==> config.mk <==
export PLATFORM = ihp-sg13g2
export DESIGN_NAME = tick_counter
export DESIGN_NICKNAME = d
export VERILOG_FILES = /design/src/rtl/tick_counter.sv
export SDC_FILE = /design/constraint.sdc
export NUM_CORES = 1
export LEC_CHECK = 0
export BUFFER_PORTS_ARGS = -buffer_cell sg13g2_buf_2
export CAP_MARGIN = 15
export CELL_PAD_IN_SITES_DETAIL_PLACEMENT = 1
export CELL_PAD_IN_SITES_GLOBAL_PLACEMENT = 2
export CORE_MARGIN = 18
export CORE_UTILIZATION = 34
export DETAILED_ROUTE_END_ITERATION = 10
export PLACE_DENSITY = 0.88
export SYNTH_ARGS = -nofsm -noshare
export SYNTH_HDL_FRONTEND = slang
export SYNTH_SLANG_ARGS = --single-unit
==> constraint.sdc <==
create_clock -name clk -period 1.65 [get_ports clk]
set_input_delay 0.4125 -clock clk [delete_from_list [all_inputs] [get_ports clk]]
set_output_delay 0.4125 -clock clk [all_outputs]
set_load 0.02 [all_outputs]
==> src/rtl/tick_counter.sv <==
// tick_counter: enabled-tick counter, 0..n_ticks, one-shot (saturate) or periodic (wrap) modes.
// Latency: data_o/tc_o registered, one cycle behind the internal count; busy_o/done_o decoded from state.
// Backpressure: none; en_i gaps stall counting. Optional prescaler under TICK_COUNTER_PRESCALE_EN.
module tick_counter #(
  parameter int WIDTH    = 8,
  parameter int PRESCALE = 4
) (
  input  logic             clk,
  input  logic             rstn,
  input  logic             start_i,
  input  logic             clr_i,
  input  logic             en_i,
  input  logic             mode_i,
  input  logic [WIDTH-1:0] n_ticks,
  output logic [WIDTH-1:0] data_o,
  output logic             tc_o,
  output logic             busy_o,
  output logic             done_o,
  output logic             watch_o
);

  typedef enum logic [1:0] {
    IDLE = 2'd0,
    RUN  = 2'd1,
    DONE = 2'd2
  } state_t;

  state_t           state;
  logic [WIDTH-1:0] cnt;
  logic             rstn_z;
  logic             adv;
  logic             term;

`ifdef TICK_COUNTER_PRESCALE_EN
  // Prescaler width kept at least 1 bit so PRESCALE=1 still elaborates.
  localparam int PW = (PRESCALE > 1) ? $clog2(PRESCALE) : 1;
  localparam logic [PW-1:0] PS_LAST = PW'(PRESCALE - 1);

  logic [PW-1:0] psc;
  logic          strobe;

  assign strobe = (psc == PS_LAST);
  assign adv    = (state == RUN) && en_i && strobe;

  // Mod-PRESCALE prescaler: runs on enabled RUN cycles, zeroed on clear/start.
  always_ff @(posedge clk or negedge rstn) begin
    if (!rstn) begin
      psc <= '0;
    end else if (clr_i || start_i) begin
      psc <= '0;
    end else if ((state == RUN) && en_i) begin
      psc <= strobe ? '0 : psc + 1'b1;
    end
  end
`else
  assign adv = (state == RUN) && en_i;
`endif

  // Greater-or-equal compare so a limit lowered below cnt terminates on the next step.
  assign term = adv && (cnt >= n_ticks);

  // Control FSM with count and registered outputs; clr beats start beats count step.
  always_ff @(posedge clk or negedge rstn) begin
    if (!rstn) begin
      state  <= IDLE;
      cnt    <= '0;
      data_o <= '0;
      tc_o   <= 1'b0;
    end else begin
      data_o <= cnt;
      tc_o   <= term;
      if (clr_i) begin
        state <= IDLE;
        cnt   <= '0;
      end else if (start_i) begin
        state <= RUN;
        cnt   <= '0;
      end else if (adv) begin
        if (cnt < n_ticks) begin
          cnt <= cnt + 1'b1;
        end else if (mode_i) begin
          cnt <= '0;
        end else begin
          state <= DONE;
        end
      end
    end
  end

  // Post-reset watch pulse: high for exactly the first edge after rstn releases.
  always_ff @(posedge clk or negedge rstn) begin
    if (!rstn) begin
      rstn_z  <= 1'b0;
      watch_o <= 1'b0;
    end else begin
      rstn_z  <= rstn;
      watch_o <= rstn & ~rstn_z;
    end
  end

  assign busy_o = (state == RUN);
  assign done_o = (state == DONE);

endmodule

==> results of run 1 <==
==> through the flow <==
stage               setup WS, ns  total power, mW
finish                     0.300            0.976
global route               0.194             1.01
CTS                        0.310            0.984
detailed placement         0.123            0.751
global placement           0.189            0.750
floorplan                  0.372            0.721
==> how the worst min path moves through the flow <==
stage	start	end	slack [ns]
2_1_floorplan	cnt[7]$_DFFE_PN0P_	data_o[7]$_DFF_PN0_	0.21
3_3_place_gp	rstn_z$_DFF_PN0_	watch_o$_DFF_PN0_	0.22
3_5_place_dp	cnt[7]$_DFFE_PN0P_	data_o[7]$_DFF_PN0_	0.22
4_1_cts	rstn_z$_DFF_PN0_	watch_o$_DFF_PN0_	0.24
5_1_grt	rstn_z$_DFF_PN0_	watch_o$_DFF_PN0_	0.25
6_report	rstn_z$_DFF_PN0_	watch_o$_DFF_PN0_	0.23
==> sequential cells by signal (all words and copies together), names as in the netlist <==
register  flops
state         2
data_o        8
rstn_z        1
tc_o          1
cnt           8
watch_o       1
==> layout by cell type, fill, tap and decap left out, types with 3 or more instances in the layout <==
master	Yosys	routed
buf_2	1	25
dfrbpq_1	21	21
o21ai_1	14	14
inv_1	8	11
nor3_1	9	9
nand3_1	9	9
buf_1	0	9
nor2b_1	6	6
nor2_1	6	6
a21o_1	6	6
nand2b_1	5	5
buf_4	1	5
nand2_1	4	4
a221oi_1	3	3
==> where the power goes <==
part	total, mW	switching (mW)	internal [mW]
clock network	0.234	0.116	0.117
registers	0.693	0.00137	0.691
logic	0.0490	0.0292	0.0198
total	0.976	0.147	0.828
==> worst reg2reg max path: cells and delay by family, from the launching register on <==
kind / cells / stage delay (ns)
buffers and inverters: 1 / 0.15
and+or+nand+nor: 3 / 0.30
DFF: 1 / 0.26
AOI/OAI and AO/OA: 3 / 0.50
==> synth_stat cells (3+ instances only) <==
master    count
nand3_1       9
nor3_1        9
nand2b_1      5
o21ai_1      14
inv_1         8
dfrbpq_1     21
a21o_1        6
a221oi_1      3
nand2_1       4
nor2_1        6
nor2b_1       6
==> cells by family (layout without fill, tap and decap cells) <==
logic type	Yosys count	count (layout)	synth area share
compound gates	25	25	0.145
buf+inv	11	51	0.0426
simple gates	49	49	0.251
flops	21	21	0.562
==> per-layer routing <==
| metal | vias to the layer above | global-route usage |
|---|---|---|
| Metal1 | 470 | - |
| Metal2 | 379 | 0.125 |
| Metal3 | 18 | 0.0710 |
| Metal4 | 0 | 0 |
| Metal5 | - | 0 |
==> final cells by class <==
| type | count | area [sq um] | area share |
|---|---|---|---|
| Sequential cell | 21 | 1030 | 0.470 |
| Multi-Input combinational cell | 74 | 724 | 0.331 |
| Timing Repair Buffer | 34 | 292 | 0.133 |
| Clock buffer | 5 | 72.6 | 0.0332 |
| Inverter | 9 | 54.4 | 0.0249 |
| Clock inverter | 3 | 16.3 | 0.00746 |
==> results.py, run 1 <==
metrics = {
    "global_routing": {
        "grt_first_pass_wirelength_um": 6060,
        "grt_use_total": 0.0471,
        "grt_max_degree": 9,
        "grt_pass1_vias": 950,
        "antenna_found_initial": 0,
        "grt.overflow.total": 0,
    },
    "die": {
        "rows": 19,
        "die_x_um": 109,
        "design.die.area_sq_mm": 0.0120,
        "core_sq_mm": 0.00524,
        "taps": 0,
        "ioPinCount": 26,
        "start_util": 0.349,
        "chipHeight_um": 109,
    },
    "logic_synthesis": {
        "synth_seq_area_share": 0.562,
        "yosys_warnings": 1,
        "syn_area_per_cell_sq_um": 17.3,
        "syn_inst": 106,
        "ys_ff_latch": 21,
        "synth_top_area_share": 0.562,
        "synthFlopType": "dfrbpq_1",
        "synth_area_leaders": "dfrbpq_1, o21ai_1, nand3_1, nor3_1, a21o_1",
        "syn-cell-area_sq_mm": 0.00183,
        "ys_types": 22,
        "syn_nets": 120,
        "yosysTopAreaCell": "dfrbpq_1",
    },
    "sta": {
        "fin_crit_ns": 1.35,
        "slew_violations": 0,
        "max_clock_freq_mhz": 741,
        "hold_violations": 0,
        "final.setup.tns_ns": 0,
        "rsz0062_at_grt": "no",
        "timing.slew.headroom": 0.915,
        "min_period_over_period": 0.818,
        "clock_skew_ns": 0.00470,
        "drv_fanout": 0,
        "setup_violations": 0,
        "holdWs_ns": 0.233,
        "worstMarginPinSlew_ns": 0.214,
    },
    "worst_setup_path": {
        "critPathSlowestCell": "a221oi_1",
        "reg2reg_to": "cnt[7]$_DFFE_PN0P_",
        "critical_path_class": "in2reg",
        "cp_num_buf_inv": 2,
        "cp_cell_sequence": "buf_2 > nand2b_1 > a221oi_1 > nor4_2 > a21o_1 > buf_1 > o21ai_1 > nand3b_1",
        "r2r_slack_ns": 0.31,
        "endpoint_kind": "flop",
        "cp.depth": 8,
        "r2r_cells": 7,
        "worstPathMaxFanout": 7,
        "critical_path_required_ns": 1.72,
        "slowest_delay_ns": 0.20,
        "worst-endpoint-arrival_ns": 1.42,
        "regToRegStartpoint": "cnt[4]$_DFFE_PN0P_",
        "crit_family": "compound AO/OA/AOI/OAI gates",
        "crit_path_start_kind": "primary input",
        "critPathCapture": "cnt[7]$_DFFE_PN0P_",
        "worstSetupStartpoint": "n_ticks[4]",
    },
    "drt": {
        "drt-metal2-wl_um": 2040,
        "route.metal4.wl_um": 126,
        "drtIter0Drc": 50,
        "via_count": 867,
        "post_drt_wl_per_cell_um": 25.4,
        "drc": 0,
        "dr.max_layer_used": "Metal4",
        "totalWireLength_um": 3720,
        "dr_wl_metal3_um": 1550,
        "drtAntennaViolNets": 0,
        "drt_first_pass_iters": 4,
        "avgViaCountPerCell": 5.94,
    },
    "clocking": {
        "insertion_delay_ns": 0.19,
        "hold_buffers": 0,
        "cts_buffers": 5,
        "cts_tree": "done",
        "clkSlewWorstSetupHoldPaths_ns": 0.04,
        "cts_resized": 0,
        "cts_max_level": 2,
        "clock_sinks": 21,
        "cts_setup_buffers": 0,
        "clockRootBuffer": "buf_4",
        "clock_path_buffers": 2,
    },
    "power": {
        "peakVddDrop_mv": 2.16,
        "power_leakage_nw": 185,
        "power.density_mw_per_mm2": 446,
    },
    "finish": {
        "fin_cells": 146,
        "final_area_sq_mm": 0.00219,
        "area_growth_syn_to_layout_pct": 19.5,
        "nNetsFinal": 159,
        "nFillCells": 382,
        "diodes": 0,
        "drive_gt1_frac": 0.226,
        "postLayoutCoreUtil": 0.418,
    },
    "hold_path": {
        "holdPathStages": 1,
        "hold_class": "reg2reg",
    },
    "place": {
        "gp_congestion": 0.490,
        "hpwl_um": 2980,
        "post_dp_cell_area_sq_mm": 0.00210,
        "placed_cells": 138,
        "io_buffer_count": 25,
    },
    "run": {
        "drv_cap": 0,
    },
    "outcome": {
        "status": "finished clean",
    },
}
Note: power is estimated with default switching activity, not from simulation.
==> inputs of run 2 (changes only) <==
clock period = 1.3 ns   (was 1.65 ns; I/O delays follow)
==> run 2 against run 1 <==
Effect of this change: sequential share of layout area is 0.88 points lower; first-iteration DRC count is 52% higher; hold slack worse by 0.0011 ns; global-route usage is 0.11 points higher; final cell count is 2.7% higher; core utilization is 0.80 points higher; non-clock buffer count is 4 higher; combinational power is 33% higher; register-to-register slack worse by 0.18 ns; clock power is 26% higher; sequential cell count stayed put.
==> results.py, run 2 (synthesis gave the netlist of run 1 again) <==
metrics = {
    "finish": {
        "area_growth_syn_to_layout_pct": 21.8,
        "drive_gt1_frac": 0.247,
        "mostFrequentLayoutCell": "buf_2",
        "nNetsFinal": 163,
        "layout_common_cells": "buf_2, dfrbpq_1, o21ai_1",
        "reg.largest.list": "cnt (8), data_o (8), state (2)",
        "diodes": 0,
        "final_area_sq_mm": 0.00223,
    },
    "clocking": {
        "cts_buffers": 5,
        "hold_buffers": 0,
        "clock_path_buffers": 2,
        "clkSlewWorstSetupHoldPaths_ns": 0.05,
        "cts_max_level": 2,
        "clockRootBuffer": "buf_4",
        "cts_tree": "done",
        "clock_sinks": 21,
        "insertion_delay_ns": 0.19,
    },
    "drt": {
        "post_drt_wl_per_cell_um": 26.0,
        "totalWireLength_um": 3910,
        "drc": 0,
        "via_count": 911,
        "drtAntennaViolNets": 0,
        "drt_first_pass_iters": 4,
        "avgViaCountPerCell": 6.07,
        "drtIter0Drc": 76,
    },
    "global_routing": {
        "grt_max_degree": 9,
        "antenna_found_initial": 0,
        "grt.overflow.total": 0,
        "grt_first_pass_wirelength_um": 6240,
        "grt_use_total": 0.0482,
        "grt_pass1_vias": 947,
    },
    "place": {
        "gp_congestion": 0.490,
        "post-place-ws_ns": -0.0650,
        "io_buffer_count": 25,
        "hpwl_um": 3110,
        "post_dp_cell_area_sq_mm": 0.00214,
    },
    "sta": {
        "fin_crit_ns": 1.17,
        "final.setup.tns_ns": 0,
        "clock_skew_ns": 0.00667,
        "timing.slew.headroom": 0.905,
        "drv_fanout": 0,
        "holdWs_ns": 0.232,
        "max_clock_freq_mhz": 853,
        "slew_violations": 0,
        "hold_violations": 0,
        "setup_violations": 0,
        "setup_slack_ns": 0.128,
        "worstMarginPinSlew_ns": 0.237,
        "min_period_over_period": 0.902,
        "rsz0062_at_grt": "no",
    },
    "worst_setup_path": {
        "slowest_delay_ns": 0.24,
        "critical_path_class": "reg2reg",
        "critPathSlowestCell": "dfrbpq_1",
        "cp_cell_sequence": "inv_1 > a221oi_1 > o21ai_1 > a21o_2 > nor4_1 > a21o_1",
        "endpoint_kind": "flop",
        "worst-endpoint-arrival_ns": 1.25,
        "cp_num_buf_inv": 1,
        "crit_path_start_kind": "flop",
        "worstPathMaxFanout": 6,
        "critical_path_required_ns": 1.38,
        "crit_family": "compound AO/OA/AOI/OAI gates",
    },
    "power": {
        "finalPower_mw": 1.24,
        "power.density_mw_per_mm2": 556,
        "power_leakage_nw": 182,
        "peakVddDrop_mv": 2.31,
    },
    "die": {
        "ioPinCount": 26,
        "design.die.area_sq_mm": 0.0120,
        "taps": 0,
        "die_x_um": 109,
        "rows": 19,
        "start_util": 0.349,
        "chipHeight_um": 109,
        "core_sq_mm": 0.00524,
    },
    "outcome": {
        "status": "finished clean",
    },
    "hold_path": {
        "hold_class": "reg2reg",
    },
    "run": {
        "drv_cap": 0,
    },
}
==> run 2: cell types whose count changed in the layout (fill, tap and decap cells not counted) <==
| cell | change |
|---|---|
| buf_2 | +2 |
| a21o_1 | -1 |
| a21o_2 | +1 |
| buf_1 | +1 |
| buf_4 | +1 |
==> run 2: worst paths after layout <==
check | start | endpoint | slack (ns) | cells after the start
hold reg to reg | rstn_z$_DFF_PN0_ | watch_o$_DFF_PN0_ | 0.23 | 1
hold / removal | rstn_z$_DFF_PN0_ | watch_o$_DFF_PN0_ | 0.23 | 1
setup / recovery | cnt[2]$_DFFE_PN0P_ | state[1]$_DFFE_PN0P_ | 0.13 | 6
min in group asynchronous | rstn | cnt[3]$_DFFE_PN0P_ | 0.37 | 1
max in group asynchronous | rstn | state[1]$_DFFE_PN0P_ | 0.62 | 2
setup reg to reg | cnt[2]$_DFFE_PN0P_ | state[1]$_DFFE_PN0P_ | 0.13 | 6
==> run 2: layout make-up <==
class | count | area (sq um)
clock inverters | 3 | 16.3
fillers | 379 | 3010
repair buffers | 38 | 332
flip-flops and latches | 21 | 1030
inverters | 9 | 54.4
clock buffers | 5 | 72.6
multi-input cells | 74 | 726
==> run 2: report_power, final <==
group,internal (mW),total (mW),switching [mW]
Combinational,0.0267,0.0651,0.0384
Sequential,0.878,0.880,0.00223
Clock,0.149,0.296,0.147
==> run 2: stage by stage <==
step                cells  utilization
global route          150        0.426
CTS                   150        0.425
global placement      142        0.408
finish                150        0.426
detailed placement    142        0.408
floorplan             106            -
==> run 2: routing by layer <==
layer / GRT usage / wire (um)
Metal2: 0.134 / 2240
Metal3: 0.0674 / 1580
Metal4: 0.000804 / 90
Metal5: 0 / 0
==> run 2: what timing repair did <==
item	4_1_cts	5_1_grt
setup endpoints to repair	0	4
gates resized for setup	0	1
setup buffers	0	0
==> inputs of run 3 (changes only) <==
SETUP_SLACK_MARGIN = 0.3   (was unset)
==> run 3 against run 2 <==
Effect of this change: sequential power hardly changed; hold slack better by 0.0015 ns; final cell count is 7.3% higher; highest routed layer unchanged; via count is 2.6% higher; largest power group unchanged.
==> results.py, run 3 (synthesis gave the netlist of run 1 again) <==
metrics = {
    "outcome": {
        "status": "finished clean",
    },
    "hold_path": {
        "holdPathStages": 1,
        "hold_class": "reg2reg",
        "hold_start": "rstn_z$_DFF_PN0_",
        "hold_end": "watch_o$_DFF_PN0_",
    },
    "worst_setup_path": {
        "r2r_cells": 7,
        "worst-endpoint-arrival_ns": 1.21,
        "r2r_slack_ns": 0.16,
        "crit_path_start_kind": "flop",
        "critical_path_required_ns": 1.37,
        "critPathSlowestCell": "dfrbpq_2",
        "slowest_delay_ns": 0.21,
        "worstPathMaxFanout": 7,
        "cp_cell_sequence": "nand2b_1 > a221oi_1 > o21ai_1 > a21o_2 > buf_8 > buf_1 > nor2_2",
        "reg2reg_to": "tc_o$_DFF_PN0_",
        "critical_path_class": "reg2reg",
        "endpoint_kind": "flop",
        "regToRegStartpoint": "cnt[1]$_DFFE_PN0P_",
    },
    "finish": {
        "area_growth_syn_to_layout_pct": 33.7,
        "diodes": 0,
        "mostFrequentLayoutCell": "buf_2",
        "reg.largest.list": "cnt (8), data_o (8), state (2)",
        "drive_gt1_frac": 0.342,
        "layout_common_cells": "buf_2, buf_1, o21ai_1",
        "nNetsFinal": 174,
    },
    "sta": {
        "setup_violations": 0,
        "worstMarginPinSlew_ns": 0.254,
        "drv_fanout": 0,
        "hold_violations": 0,
        "clock_skew_ns": 0.00571,
        "slew_violations": 0,
        "holdWs_ns": 0.233,
        "final.setup.tns_ns": 0,
        "max_clock_freq_mhz": 879,
        "min_period_over_period": 0.875,
        "setup_slack_ns": 0.162,
        "fin_crit_ns": 1.14,
        "rsz0062_at_grt": "yes",
        "timing.slew.headroom": 0.899,
    },
    "global_routing": {
        "grt_use_total": 0.0517,
        "use_metal4": 0,
        "grt.overflow.total": 0,
        "grt_use_metal2": 0.139,
        "grtUsagemetal3": 0.0761,
        "grt_first_pass_wirelength_um": 6720,
        "grt_max_degree": 9,
        "grt_pass1_vias": 1000,
        "top_usage_layer": "Metal2",
        "antenna_found_initial": 0,
    },
    "place": {
        "gp_congestion": 0.509,
        "hpwl_um": 3120,
        "post-place-ws_ns": -0.0995,
        "io_buffer_count": 25,
    },
    "clocking": {
        "cts_max_level": 2,
        "cts_buffers": 5,
        "clock_sinks": 21,
        "clkSlewWorstSetupHoldPaths_ns": 0.05,
        "clockRootBuffer": "buf_4",
        "clock_path_buffers": 2,
        "hold_buffers": 0,
        "cts_tree": "done",
        "insertion_delay_ns": 0.19,
    },
    "die": {
        "rows": 19,
        "start_util": 0.349,
        "core_sq_mm": 0.00524,
        "ioPinCount": 26,
        "chipHeight_um": 109,
        "design.die.area_sq_mm": 0.0120,
        "die_x_um": 109,
        "taps": 0,
    },
    "drt": {
        "totalWireLength_um": 4160,
        "drtAntennaViolNets": 0,
        "post_drt_wl_per_cell_um": 25.8,
        "avgViaCountPerCell": 5.81,
        "via_count": 935,
        "drc": 0,
        "drtIter0Drc": 63,
        "drt_first_pass_iters": 4,
    },
    "power": {
        "peakVddDrop_mv": 2.66,
        "finalPower_mw": 1.26,
        "power_leakage_nw": 173,
        "power.density_mw_per_mm2": 515,
    },
    "run": {
        "drv_cap": 0,
    },
}
run 3: cell count changes in the layout (fill, tap and decap cells not counted), sizes merged:
cell  before  now
buf       43   54
run 3: stage by stage:
stage / instances / area, sq um / utilization
floorplan: 106 / 1860 / -
global placement: 143 / 2170 / 0.415
detailed placement: 143 / 2170 / 0.415
CTS: 160 / 2430 / 0.463
global route: 161 / 2450 / 0.467
finish: 161 / 2450 / 0.467
run 3: timing repair:
item	in CTS	in global routing
setup endpoints to repair	12	13
setup buffers	9	1
resized for setup	16	6
pin swaps	7	4
cloned	0	0
run 3: worst max-delay path by stage:
stage / from / to / cells past startpoint / slack [ns]
after floorplan: n_ticks[4] / cnt[0]$_DFFE_PN0P_ / 6 / 0.13
after global placement: n_ticks[4] / cnt[7]$_DFFE_PN0P_ / 8 / -0.06
after detailed placement: n_ticks[4] / cnt[5]$_DFFE_PN0P_ / 8 / -0.1
after CTS: cnt[1]$_DFFE_PN0P_ / cnt[7]$_DFFE_PN0P_ / 7 / 0.17
after global routing: cnt[1]$_DFFE_PN0P_ / cnt[7]$_DFFE_PN0P_ / 7 / 0.07
final: cnt[1]$_DFFE_PN0P_ / tc_o$_DFF_PN0_ / 7 / 0.16
run 3: worst max-delay path: cells and delay by family (launching register included):
kind | cells | cell delay [ns]
AO/OA/AOI/OAI | 3 | 0.50
flip-flops | 1 | 0.21
buffers and inverters | 2 | 0.17
AND/OR/NAND/NOR | 2 | 0.13
run 3: where the power goes:
part	switching, mW	internal [mW]
Clock	0.148	0.149
Combinational	0.0414	0.0401
Sequential	0.00230	0.879
Total	0.192	1.07
run 3: layout make-up:
class | count | area [sq um]
fill | 366 | 2790
sequential | 21 | 1050
multi-input combinational | 74 | 762
timing repair buffer | 49 | 495
clock buffer | 5 | 72.6
inverter | 9 | 56.2
clock inverter | 3 | 16.3
run 3: per-layer routing:
layer,wire [um],up-vias
Metal4,23,0
Metal3,1720,8
Metal2,2420,426
Metal5,0,-
Metal1,-,501
